$ cat config.mk
export PLATFORM = asap7
export DESIGN_NAME = adder_operand_sequencer
export DESIGN_NICKNAME = d
export VERILOG_FILES = /design/src/rtl/adder_seq_pkg.sv /design/src/rtl/btn_debounce.sv /design/src/rtl/adder_operand_sequencer.sv
export SDC_FILE = /design/constraint.sdc
export NUM_CORES = 1
export LEC_CHECK = 0
export BUFFER_PORTS_ARGS = -buffer_cell BUFx4_ASAP7_75t_R
export CORE_ASPECT_RATIO = 0.75
export CORE_MARGIN = 1.5
export CORE_UTILIZATION = 40
export CORNER = BC
export CTS_CLUSTER_SIZE = 16
export DETAILED_ROUTE_END_ITERATION = 16
export GPL_TIMING_DRIVEN = 0
export HOLD_SLACK_MARGIN = 15.0
export PLACE_DENSITY_LB_ADDON = 0.12
export SLEW_MARGIN = 20
export SYNTH_ARGS = -nofsm -noshare
export SYNTH_HDL_FRONTEND = slang
export SYNTH_SLANG_ARGS = --single-unit
$ cat constraint.sdc
# times in ps, capacitances in fF
create_clock -name Clk -period 186 [get_ports Clk]
set_input_delay 55.8 -clock Clk [delete_from_list [all_inputs] [get_ports Clk]]
set_output_delay 55.8 -clock Clk [all_outputs]
set_load 1 [all_outputs]
$ cat src/rtl/adder_seq_pkg.sv
// Shared types and default constants for the adder operand sequencer.
//  - seq_state_t : sequencer FSM state, encoding is visible on the State LEDs.
//  - DEF_*       : default parameter values for the board build.
package adder_seq_pkg;

    typedef enum logic [1:0] {
        LOAD_X = 2'd0,
        LOAD_Y = 2'd1,
        ADD    = 2'd2,
        SHOW   = 2'd3
    } seq_state_t;

    localparam int unsigned DEF_WIDTH           = 32'd4;
    localparam int unsigned DEF_DEBOUNCE_CYCLES = 32'd250000;
    localparam int unsigned DEF_DB_CNT_W        = 32'd18;

endpackage

$ cat src/rtl/btn_debounce.sv
// Button conditioner: 2-FF synchronizer, stable-sample debouncer and
// rising-edge pulse generator.
//  clk_i    in   system clock
//  rst_ni   in   asynchronous active-low reset (debounced level clears to released)
//  btn_i    in   raw button, active-high, asynchronous to clk_i
//  pulse_o  out  registered 1-cycle pulse on each accepted press
// The debounced level only flips after DEBOUNCE_CYCLES consecutive synchronized
// samples that differ from it; any sample equal to the current level restarts
// the count, so bounce shorter than DEBOUNCE_CYCLES never gets through.
module btn_debounce #(
    parameter int unsigned DEBOUNCE_CYCLES = 32'd250000,
    parameter int unsigned DB_CNT_W        = 32'd18
) (
    input  logic clk_i,
    input  logic rst_ni,
    input  logic btn_i,
    output logic pulse_o
);

    localparam logic [DB_CNT_W-1:0] CNT_MAX = DB_CNT_W'(DEBOUNCE_CYCLES - 32'd1);

    logic [1:0]          sync_q;
    logic                sync_s;
    logic [DB_CNT_W-1:0] cnt_q;
    logic [DB_CNT_W-1:0] cnt_d;
    logic                db_q;
    logic                db_d;
    logic                pulse_q;
    logic                pulse_d;

    assign sync_s  = sync_q[1];
    assign pulse_o = pulse_q;

    // Two-stage synchronizer for the raw button.
    always_ff @(posedge clk_i or negedge rst_ni) begin
        if (!rst_ni) begin
            sync_q <= 2'b00;
        end else begin
            sync_q <= {sync_q[0], btn_i};
        end
    end

    // Stable counter, debounced level and rising-edge detection.
    always_comb begin
        cnt_d   = cnt_q;
        db_d    = db_q;
        if (sync_s == db_q) begin
            cnt_d = {DB_CNT_W{1'b0}};
        end else if (cnt_q == CNT_MAX) begin
            cnt_d = {DB_CNT_W{1'b0}};
            db_d  = sync_s;
        end else begin
            cnt_d = cnt_q + {{(DB_CNT_W-1){1'b0}}, 1'b1};
        end
        pulse_d = db_d & ~db_q;
    end

    // Debouncer state and pulse registers.
    always_ff @(posedge clk_i or negedge rst_ni) begin
        if (!rst_ni) begin
            cnt_q   <= {DB_CNT_W{1'b0}};
            db_q    <= 1'b0;
            pulse_q <= 1'b0;
        end else begin
            cnt_q   <= cnt_d;
            db_q    <= db_d;
            pulse_q <= pulse_d;
        end
    end

endmodule

$ cat src/rtl/adder_operand_sequencer.sv
// Sequences an external four-bit adder from one shared switch bank.
// Next captures X, then Y plus carry-in; the adder output is sampled in the
// single-cycle ADD state and held for display in SHOW. Clr returns to LOAD_X
// and clears all captured data, and wins over a simultaneous Next.
//  Clk          in   system clock
//  Reset_n      in   async active-low reset (asserts immediately, releases on Clk)
//  Sw           in   raw operand switches
//  BtnNext      in   raw advance button
//  BtnClr       in   raw clear button
//  BtnCin       in   raw carry button, Cin = ~BtnCin
//  Sum, Cout    in   external adder result
//  InputX/InputY/Cin  out  registered adder operands
//  Result       out  {Cout,Sum} captured in ADD
//  ResultValid  out  high while in SHOW
//  State        out  current FSM state
// Build option SEQ_ACCUM_EN: Next in SHOW loads InputX with the low bits of
// Result and goes straight to LOAD_Y (running sum).
module adder_operand_sequencer
    import adder_seq_pkg::*;
#(
    parameter int unsigned WIDTH           = DEF_WIDTH,
    parameter int unsigned DEBOUNCE_CYCLES = DEF_DEBOUNCE_CYCLES,
    parameter int unsigned DB_CNT_W        = DEF_DB_CNT_W
) (
    input  logic             Clk,
    input  logic             Reset_n,
    input  logic [WIDTH-1:0] Sw,
    input  logic             BtnNext,
    input  logic             BtnClr,
    input  logic             BtnCin,
    input  logic [WIDTH-1:0] Sum,
    input  logic             Cout,
    output logic [WIDTH-1:0] InputX,
    output logic [WIDTH-1:0] InputY,
    output logic             Cin,
    output logic [WIDTH:0]   Result,
    output logic             ResultValid,
    output logic [1:0]       State
);

    logic [1:0]       rst_sync_q;
    logic             rst_n_s;
    logic [WIDTH-1:0] sw_meta_q;
    logic [WIDTH-1:0] sw_sync_q;
    logic             cin_meta_q;
    logic             cin_sync_q;
    logic             next_p_s;
    logic             clr_p_s;

    seq_state_t       state_q;
    seq_state_t       state_d;
    logic [WIDTH-1:0] x_q;
    logic [WIDTH-1:0] x_d;
    logic [WIDTH-1:0] y_q;
    logic [WIDTH-1:0] y_d;
    logic             cin_q;
    logic             cin_d;
    logic [WIDTH:0]   res_q;
    logic [WIDTH:0]   res_d;
    logic             rv_q;
    logic             rv_d;

    // Reset asserts asynchronously but is released only on a clock edge.
    always_ff @(posedge Clk or negedge Reset_n) begin
        if (!Reset_n) begin
            rst_sync_q <= 2'b00;
        end else begin
            rst_sync_q <= {rst_sync_q[0], 1'b1};
        end
    end

    assign rst_n_s = rst_sync_q[1];

    // Synchronizers for the switch bank and the undebounced carry button.
    always_ff @(posedge Clk or negedge rst_n_s) begin
        if (!rst_n_s) begin
            sw_meta_q  <= {WIDTH{1'b0}};
            sw_sync_q  <= {WIDTH{1'b0}};
            cin_meta_q <= 1'b0;
            cin_sync_q <= 1'b0;
        end else begin
            sw_meta_q  <= Sw;
            sw_sync_q  <= sw_meta_q;
            cin_meta_q <= BtnCin;
            cin_sync_q <= cin_meta_q;
        end
    end

    btn_debounce #(
        .DEBOUNCE_CYCLES (DEBOUNCE_CYCLES),
        .DB_CNT_W        (DB_CNT_W)
    ) u_db_next (
        .clk_i   (Clk),
        .rst_ni  (rst_n_s),
        .btn_i   (BtnNext),
        .pulse_o (next_p_s)
    );

    btn_debounce #(
        .DEBOUNCE_CYCLES (DEBOUNCE_CYCLES),
        .DB_CNT_W        (DB_CNT_W)
    ) u_db_clr (
        .clk_i   (Clk),
        .rst_ni  (rst_n_s),
        .btn_i   (BtnClr),
        .pulse_o (clr_p_s)
    );

    // Next-state and operand/result capture logic.
    always_comb begin
        state_d = state_q;
        x_d     = x_q;
        y_d     = y_q;
        cin_d   = cin_q;
        res_d   = res_q;
        if (clr_p_s) begin
            state_d = LOAD_X;
            x_d     = {WIDTH{1'b0}};
            y_d     = {WIDTH{1'b0}};
            cin_d   = 1'b0;
            res_d   = {(WIDTH+1){1'b0}};
        end else begin
            case (state_q)
                LOAD_X: begin
                    if (next_p_s) begin
                        x_d     = sw_sync_q;
                        state_d = LOAD_Y;
                    end else begin
                        state_d = LOAD_X;
                    end
                end
                LOAD_Y: begin
                    if (next_p_s) begin
                        y_d     = sw_sync_q;
                        cin_d   = ~cin_sync_q;
                        state_d = ADD;
                    end else begin
                        state_d = LOAD_Y;
                    end
                end
                ADD: begin
                    // Operands have been stable on the adder since leaving LOAD_Y.
                    res_d   = {Cout, Sum};
                    state_d = SHOW;
                end
                SHOW: begin
                    if (next_p_s) begin
`ifdef SEQ_ACCUM_EN
                        x_d     = res_q[WIDTH-1:0];
                        state_d = LOAD_Y;
`else
                        state_d = LOAD_X;
`endif
                    end else begin
                        state_d = SHOW;
                    end
                end
                default: begin
                    state_d = LOAD_X;
                end
            endcase
        end
        rv_d = (state_d == SHOW);
    end

    // FSM state, operand and result registers.
    always_ff @(posedge Clk or negedge rst_n_s) begin
        if (!rst_n_s) begin
            state_q <= LOAD_X;
            x_q     <= {WIDTH{1'b0}};
            y_q     <= {WIDTH{1'b0}};
            cin_q   <= 1'b0;
            res_q   <= {(WIDTH+1){1'b0}};
            rv_q    <= 1'b0;
        end else begin
            state_q <= state_d;
            x_q     <= x_d;
            y_q     <= y_d;
            cin_q   <= cin_d;
            res_q   <= res_d;
            rv_q    <= rv_d;
        end
    end

    assign InputX      = x_q;
    assign InputY      = y_q;
    assign Cin         = cin_q;
    assign Result      = res_q;
    assign ResultValid = rv_q;
    assign State       = state_q;

endmodule

Word level (Yosys, flattened, before mapping)

Cells that the tools add are included.

Logic and storage cells: 64
Register bits: 73
Input bits: 14

Reductions and logical operators: 7
Equal/unequal tests: 8
Multiplexer cells: 23
$add $sub $neg: 2
Bitwise gates (word level): 5

Operator list:

| kind                                                            | number |
|---|---|
| 18-bit 2-to-1 mux                                               | 4 |
| 18-bit by 1-bit adder with 18-bit output, second input constant | 2 |
| 18-bit == test, second input constant                           | 2 |
| 4-bit 2-to-1 mux                                                | 5 |
| 5-bit 2-to-1 mux                                                | 2 |
| 1-bit 2-to-1 mux                                                | 8 |
| 2-bit case mux with 4 select lines                              | 1 |
| 2-bit nonzero test                                              | 4 |
| 2-bit == test, second input constant                            | 3 |
| 2-bit 2-to-1 mux                                                | 3 |
| 2-bit AND reduction                                             | 2 |
| 1-bit NOT                                                       | 3 |
| 1-bit bitwise AND                                               | 2 |
| 1-bit == test                                                   | 2 |
| 2-bit by 1-bit == test with 1-bit output, second input constant | 1 |
| 2-bit logical NOT                                               | 1 |

Longest topological paths before layout

Gate-level depths: netlist of the first run.

Depth in word-level cells: 4
Mapped depth: 6
Gate-level depth less buffers: 4

Cells and area by module

From an unflattened synthesis of the first run, not the netlist that was laid out.

Cell total of the unflattened synthesis: 295
Area, all modules: 48.697 sq um

Modules (own cells, without submodules):

| module                   | area an instance (sq um) | instances | cells each | seq. area each (sq um) |
|---|---|---|---|---|
| adder_operand_sequencer  | 17.686                   | 1         | 103        | 10.993 |
| btn_debounce (u_db_next) | 15.790                   | 1         | 98         | 8.340 |
| btn_debounce (u_db_clr)  | 15.222                   | 1         | 94         | 8.340 |

Worst setup path after synthesis of the first run

OpenSTA, ideal clock, no wires.

Path type: register to register
From: register u_db_clr.cnt_q[0]
To: register u_db_clr.cnt_q[16]
Clock period less this slack: 192.6 ps
Slack: -6.6 ps
Data required time: 171.2 ps
Arrival: 177.9 ps
Stages on the path, launching flop included: 7
Buffers on the path: 2
Path through: DFFASRHQNx1 OR5x1 BUFx6f OR4x1 BUFx6f OAI21x1 AND3x2

Word-level cells in the longest chain between the ends: 3

Ends and longest elaborated chain:

| what                                                                       | line                                   | source |
|---|---|---|
| from (decl)                                                                | btn_debounce.sv:24                     | `logic [DB_CNT_W-1:0] cnt_q;` |
| from (signal assigned)                                                     | btn_debounce.sv:61                     | `cnt_q <= {DB_CNT_W{1'b0}};` |
| from (signal assigned)                                                     | btn_debounce.sv:65                     | `cnt_q <= cnt_d;` |
| 18-bit by 1-bit adder with 18-bit output or 18-bit == test (tied branches) | btn_debounce.sv:53, btn_debounce.sv:49 |  |
| 18-bit 2-to-1 mux *                                                        | btn_debounce.sv:49                     | `end else if (cnt_q == CNT_MAX) begin` |
| 18-bit 2-to-1 mux *                                                        | btn_debounce.sv:47                     | `if (sync_s == db_q) begin` |
| net u_db_clr.cnt_d[16]                                                     | btn_debounce.sv:25                     | `logic [DB_CNT_W-1:0] cnt_d;` |

The timed path passes the listed nets; every way through them passes the cells marked *.
A chain may end at the register's enable or synchronous reset.

Final worst setup path of the first run

From: register u_db_clr.cnt_q[6]
To: register u_db_clr.cnt_q[17]

Same word-level chain as after synthesis.

==> qor.yml, run 1 <==
status: "finished with violations"
violations: "negative setup slack"
swShare_pct: 29.4
final-hold-violation-count: 0
synth-simple-area-share_pct: 22.3
drc_errors: 0
end_kind: "register"
vias_per_cell: 6.18
io-pin-count: 31
routed_wl_um: 898
tightest_slew_ps: 59.0
place_congestion: 0.533
fp.coreArea_um2: 120
cts.sinks: 73
period_needed_ps: 189
n_fill_cell: 668
utilization_pct: 52.7
p_leak_uw: 0.0335
die_area_um2: 199
power_density_mw_per_mm2: 13300
setup_slack_ps: -3.42
initial_core_util_pct: 40.7
rsz0062_at_grt: "true"
arrival_ps: 222
io_buffers: 30
die_h_um: 12.6
n_antenna_cell: 0
yosys.area_share.adder_pct: 0
max_cap_violations: 0
timing.final.crit_share_pct: 102
drive_gt1_share_pct: 32.8
synth-main-ff-cell: "DFFASRHQNx1"
cts_tree: "built"
cts.clk_slew.worst_paths_ps: 17
nets: 483
synth_compound_area_share_pct: 11.1
syn-cell-area_um2: 49.0
clock_latency_ps: 46
cts-buffers-inserted: 9
syn_avg_cell_area_um2: 0.158
cts_root_buffer: "BUFx4"
p_clk_share_pct: 46.2
dpl.cell_count: 486
ys_async_sr_fraction_pct: 100
dr.pass1.iters: 3
grt_pass1_wl_um: 1480
post_drt_wl_per_cell_um: 1.66
skew_ps: 2.55
synth_xor_area_share_pct: 2.94
synth_comb_area_leader: "simple AND/OR/NAND/NOR gates"
min_path_type: "in2reg"
postRouteAntennaNets: 0
synth.distinct_cells: 31
switching_power_uw: 249
drt-initial-drc-count: 111
rows: 35
wl_m3_um: 407
yosys_warnings: 1
hold_ws_ps: 24.0
grt_max_degree: 36
post-place-ws_ps: -12.4
fmax_mhz: 5280
slew_headroom_pct: 81.6
clk_path_buf_depth: 2
synthToLayoutAreaGrowth_pct: 29.4
ys_ff_latch: 73
chipWidth_um: 15.8
m2_length_um: 411
final_cells: 542
ir_worst_vdd_v: 0.00394
vias: 3351
htreeDepth: 3
m4WireLength_um: 62
grt_pass1_vias: 2994
grt_overflow: 0
critical_path_required_ps: 219
yosysSeqAreaShare_pct: 56.4
synthCells: 311
globalRouteTotalUtil_pct: 5.67
dp_hpwl_um: 605
critPathMaxFanout: 7
pwr-share-comb_pct: 9.5
pwr-share-seq_pct: 44.2
p_int_uw: 598
path_class: "reg2reg"
setup_viol: 3
cp-start-kind: "register"
slew_viol_final: 0
-- path summary, 6_finish.rpt --
path	endpoint	startpoint	slack [ps]	depth (start not counted)
hold / removal	cin_meta_q	BtnCin	24	2
max in group asynchronous	u_db_clr.cnt_q[13]	rst_sync_q[1]	67	3
min in group asynchronous	rst_sync_q[0]	Reset_n	27	3
setup reg to reg	u_db_clr.cnt_q[17]	u_db_clr.cnt_q[6]	-3	5
setup / recovery	u_db_clr.cnt_q[17]	u_db_clr.cnt_q[6]	-3	5
hold reg to reg	cin_sync_q	cin_meta_q	29	1
-- cell type report --
cell class,count,area [um^2],share of cell area (%)
multi-input cells,170,17.8,28.1
tie cells,74,3.24,5.10
inverters,54,2.45,3.86
well taps,70,2.04,3.22
plain buffers,12,1.21,1.91
repair buffers,75,7.39,11.7
clock inverters,2,0.160,0.253
flip-flops and latches,73,27.7,43.6
clock buffers,12,1.44,2.28
-- synthesized netlist by cell type, types with 3 or more instances --
| master | n | area, um^2 |
|---|---|---|
| DFFASRHQNx1 | 73 | 27.7 |
| INVx1 | 54 | 2.36 |
| AND3x1 | 21 | 1.84 |
| NAND2x1 | 20 | 1.75 |
| OR4x1 | 17 | 1.74 |
| OA211x2 | 16 | 1.87 |
| OR3x1 | 14 | 1.22 |
| AO21x1 | 12 | 1.05 |
| OAI21x1 | 12 | 1.40 |
| BUFx2 | 9 | 0.656 |
| AND2x2 | 8 | 0.700 |
| AND4x1 | 7 | 0.714 |
| NOR2x1 | 6 | 0.525 |
| OR5x1 | 5 | 0.583 |
| XOR2x2 | 5 | 0.802 |
| NOR3x1 | 4 | 0.642 |
| OR2x2 | 4 | 0.350 |
| XNOR2x2 | 4 | 0.642 |
| OR3x2 | 3 | 0.306 |
-- layer usage --
| metal | vias up | track usage [%] | share of wire (%) |
|---|---|---|---|
| M1 | 1288 | - | - |
| M2 | 1922 | 14.6 | 46 |
| M3 | 122 | 10.1 | 45 |
| M4 | 19 | 1.85 | 6.9 |
| M5 | 0 | 1.52 | 1.8 |
| M6 | 0 | 0 | 0 |
| M7 | - | 0 | 0 |
-- power groups by stage --
stage               Sequential [uW]  Clock (uW)  Combinational [uW]
global route                    375         417                85.8
detailed placement              388           0                61.6
global placement                388           0                55.4
finish                          374         391                80.7
CTS                             374         401                79.2
floorplan                       387           0                41.5
-- what timing repair did --
item	CTS	global route
setup endpoints to repair	20	10
hold endpoints to repair	9	0
gates resized for setup	14	1
hold buffers	9	0
pin swaps	4	4
setup buffers	24	10
-- state kept, by name (all words and copies together) (netlist names), 2 cells and up --
name and cells:
u_db_clr.sync_q 2, sw_sync_q 4, sw_meta_q 4, u_db_next.sync_q 2
InputY 4, Result 5, u_db_clr.cnt_q 18, u_db_next.cnt_q 18
rst_sync_q 2, State 2, InputX 4
-- layout by cell type (no fill, tap or decap), drive strengths merged --
cell	instances
AO31	2
NOR2	6
AND3	23
OR3	17
AND5	1
AOI21	2
OA21	2
NAND2	20
OR2	4
AO21	12
XNOR2	4
BUF	99
NOR3	4
DFFASRHQN	73
OR5	5
OAI21	12
AND4	8
INV	56
XOR2	5
AND2	8
TIEHI	74
OA31	1
OA211	16
OR4	18
-- stage by stage --
stage	setup TNS, ps	power, uW	cell area [um^2]
finish	-6.21	846	63.4
global route	-25.0	878	63.4
CTS	-7.12	854	62.7
detailed placement	-84.9	449	58.0
global placement	-1090	444	57.3
floorplan	-8.42	428	52.2
-- cell families (layout without fill, tap and decap cells) --
group,after synthesis,in the layout
buffers and inverters,67,155
other,1,74
XOR/XNOR,9,9
AO/OA/AOI/OAI,47,47
AND/OR/NAND/NOR,114,114
flip-flops,73,73
-- critical path, stage by stage, from the launching register on --
cell and delay [ps]:
DFFASRHQNx1 55, OR4x2 42, OR4x1 31, BUFx6f 16
OAI21x1 9, AND3x2 20
(Power assumes the default switching activity.)
==> run 2, diff against run 1 <==
--- a/config.mk
+++ b/config.mk
@@ -14,6 +14,7 @@
 export DETAILED_ROUTE_END_ITERATION = 16
 export GPL_TIMING_DRIVEN = 0
 export HOLD_SLACK_MARGIN = 15.0
+export MAX_ROUTING_LAYER = M5
 export PLACE_DENSITY_LB_ADDON = 0.12
 export SLEW_MARGIN = 20
 export SYNTH_ARGS = -nofsm -noshare
==> run 2 against run 1 <==
Compared with the run above:
- the run still ends with negative setup slack unresolved
- critical path depth stayed put
- count of clock-buffer cells in the layout is the same
- fmax decreased by 0.34%
- sequential power hardly changed
- combinational power hardly changed
- sequential share of layout area about the same
- die area unchanged
- via count is 0.42% lower
- power is 0.15% higher
- clock power hardly changed
- setup slack got worse by 0.65 ps
- register-to-register slack barely moved
- largest cell class unchanged
==> qor.yml, run 2 (synthesized netlist as in run 1, its figures left out) <==
synthToLayoutAreaGrowth_pct: 29.5
postRouteAntennaNets: 0
io-pin-count: 31
rows: 35
hold_ws_ps: 23.8
min_path_type: "in2reg"
setup_viol: 4
dr.pass1.iters: 3
nets: 483
ir_worst_vdd_v: 0.00398
htreeDepth: 3
p_leak_uw: 0.0337
m2_length_um: 412
drt-initial-drc-count: 152
final-hold-violation-count: 0
path_class: "reg2reg"
vias: 3337
critPathMaxStageDelay_ps: 55
violations: "negative setup slack"
regArea_um2: 27.7
m4WireLength_um: 62
max_cap_violations: 0
clock_latency_ps: 47
cp-start-kind: "register"
end_kind: "register"
die_area_um2: 199
skew_ps: 2.68
post_drt_wl_per_cell_um: 1.66
n_fill_cell: 671
dp_hpwl_um: 605
power_density_mw_per_mm2: 13300
final_common_cell: "TIEHIx1"
slew_headroom_pct: 81.2
status: "finished with violations"
final_cells: 542
utilization_pct: 52.7
critPathMaxFanout: 7
path_buf_inv: 1
die_h_um: 12.6
setup_slack_ps: -4.07
arrival_ps: 223
clk_path_buf_depth: 2
initial_core_util_pct: 40.7
grt_pass1_wl_um: 1480
cts.sinks: 73
cts.clk_slew.worst_paths_ps: 17
layout_common_cells: "74 x TIEHIx1, 73 x DFFASRHQNx1, 51 x INVx1"
cts_root_buffer: "BUFx4"
path_cells: "OR4x2 > OR4x1 > BUFx6f > OAI21x1 > AND3x2"
critical_path_required_ps: 219
dpl.cell_count: 486
grt_max_degree: 36
fp.coreArea_um2: 120
place_congestion: 0.569
period_needed_ps: 190
multi_input_area_um2: 17.8
grt_overflow: 0
cts_tree: "built"
highest-signal-layer: "M5"
chipWidth_um: 15.8
grt_pass1_vias: 3005
n_antenna_cell: 0
drive_gt1_share_pct: 32.8
globalRouteTotalUtil_pct: 7.40
fmax_mhz: 5260
io_buffers: 30
cts-buffers-inserted: 9
tightest_slew_ps: 60.1
vias_per_cell: 6.16
slew_viol_final: 0
timing.final.crit_share_pct: 102
post-place-ws_ps: -12.4
cpLargestDelayFamily: "simple AND/OR/NAND/NOR gates"
routed_wl_um: 898
drc_errors: 0
rsz0062_at_grt: "true"
wl_m3_um: 405
cp_slowest_cell: "DFFASRHQNx1"
run 2: power breakdown:
part	internal, uW	switching (uW)
Clock	193	199
Sequential	367	6.99
Combinational	36.7	43.9
run 2: stage by stage:
step | cell area [um^2] | total power, uW | setup TNS, ps
floorplan | 52.2 | 428 | -8.42
global route | 63.5 | 877 | -28.0
CTS | 62.8 | 854 | -5.42
finish | 63.5 | 848 | -7.65
detailed placement | 58.0 | 449 | -85.4
global placement | 57.3 | 444 | -1094
run 2: routing by layer:
layer	up-vias	GRT usage (%)
M1	1288	-
M2	1904	14.7
M3	126	10.1
M4	19	1.75
M5	0	1.56
M6	0	-
M7	-	-
run 2: cell type report:
| type | count | share of cell area (%) |
|---|---|---|
| multi-input combinational | 170 | 28.1 |
| clock buffer | 12 | 2.27 |
| tie | 74 | 5.10 |
| sequential | 73 | 43.6 |
| inverter | 54 | 3.86 |
| tap | 70 | 3.21 |
| clock inverter | 2 | 0.253 |
| buffer | 12 | 1.91 |
| timing repair buffer | 75 | 11.7 |
run 2: worst paths after layout:
check | start | end | slack [ps] | cells after the start
worst min register to register | cin_meta_q | cin_sync_q | 29 | 1
worst max register to register | u_db_clr.cnt_q[6] | u_db_clr.cnt_q[17] | -4 | 5
worst min-delay path | BtnNext | u_db_next.sync_q[0] | 24 | 2
min in group asynchronous | Reset_n | rst_sync_q[0] | 27 | 3
worst max-delay path | u_db_clr.cnt_q[6] | u_db_clr.cnt_q[17] | -4 | 5
max in group asynchronous | rst_sync_q[1] | Result[1] | 66 | 3
run 2: repair_timing:
item                                   CTS  global route
hold buffers                             9             0
endpoints found under the hold margin    9             0
pin swaps                                5             3
setup buffers                           25             9
gates resized for setup                 14             1
setup endpoints to repair               21            10
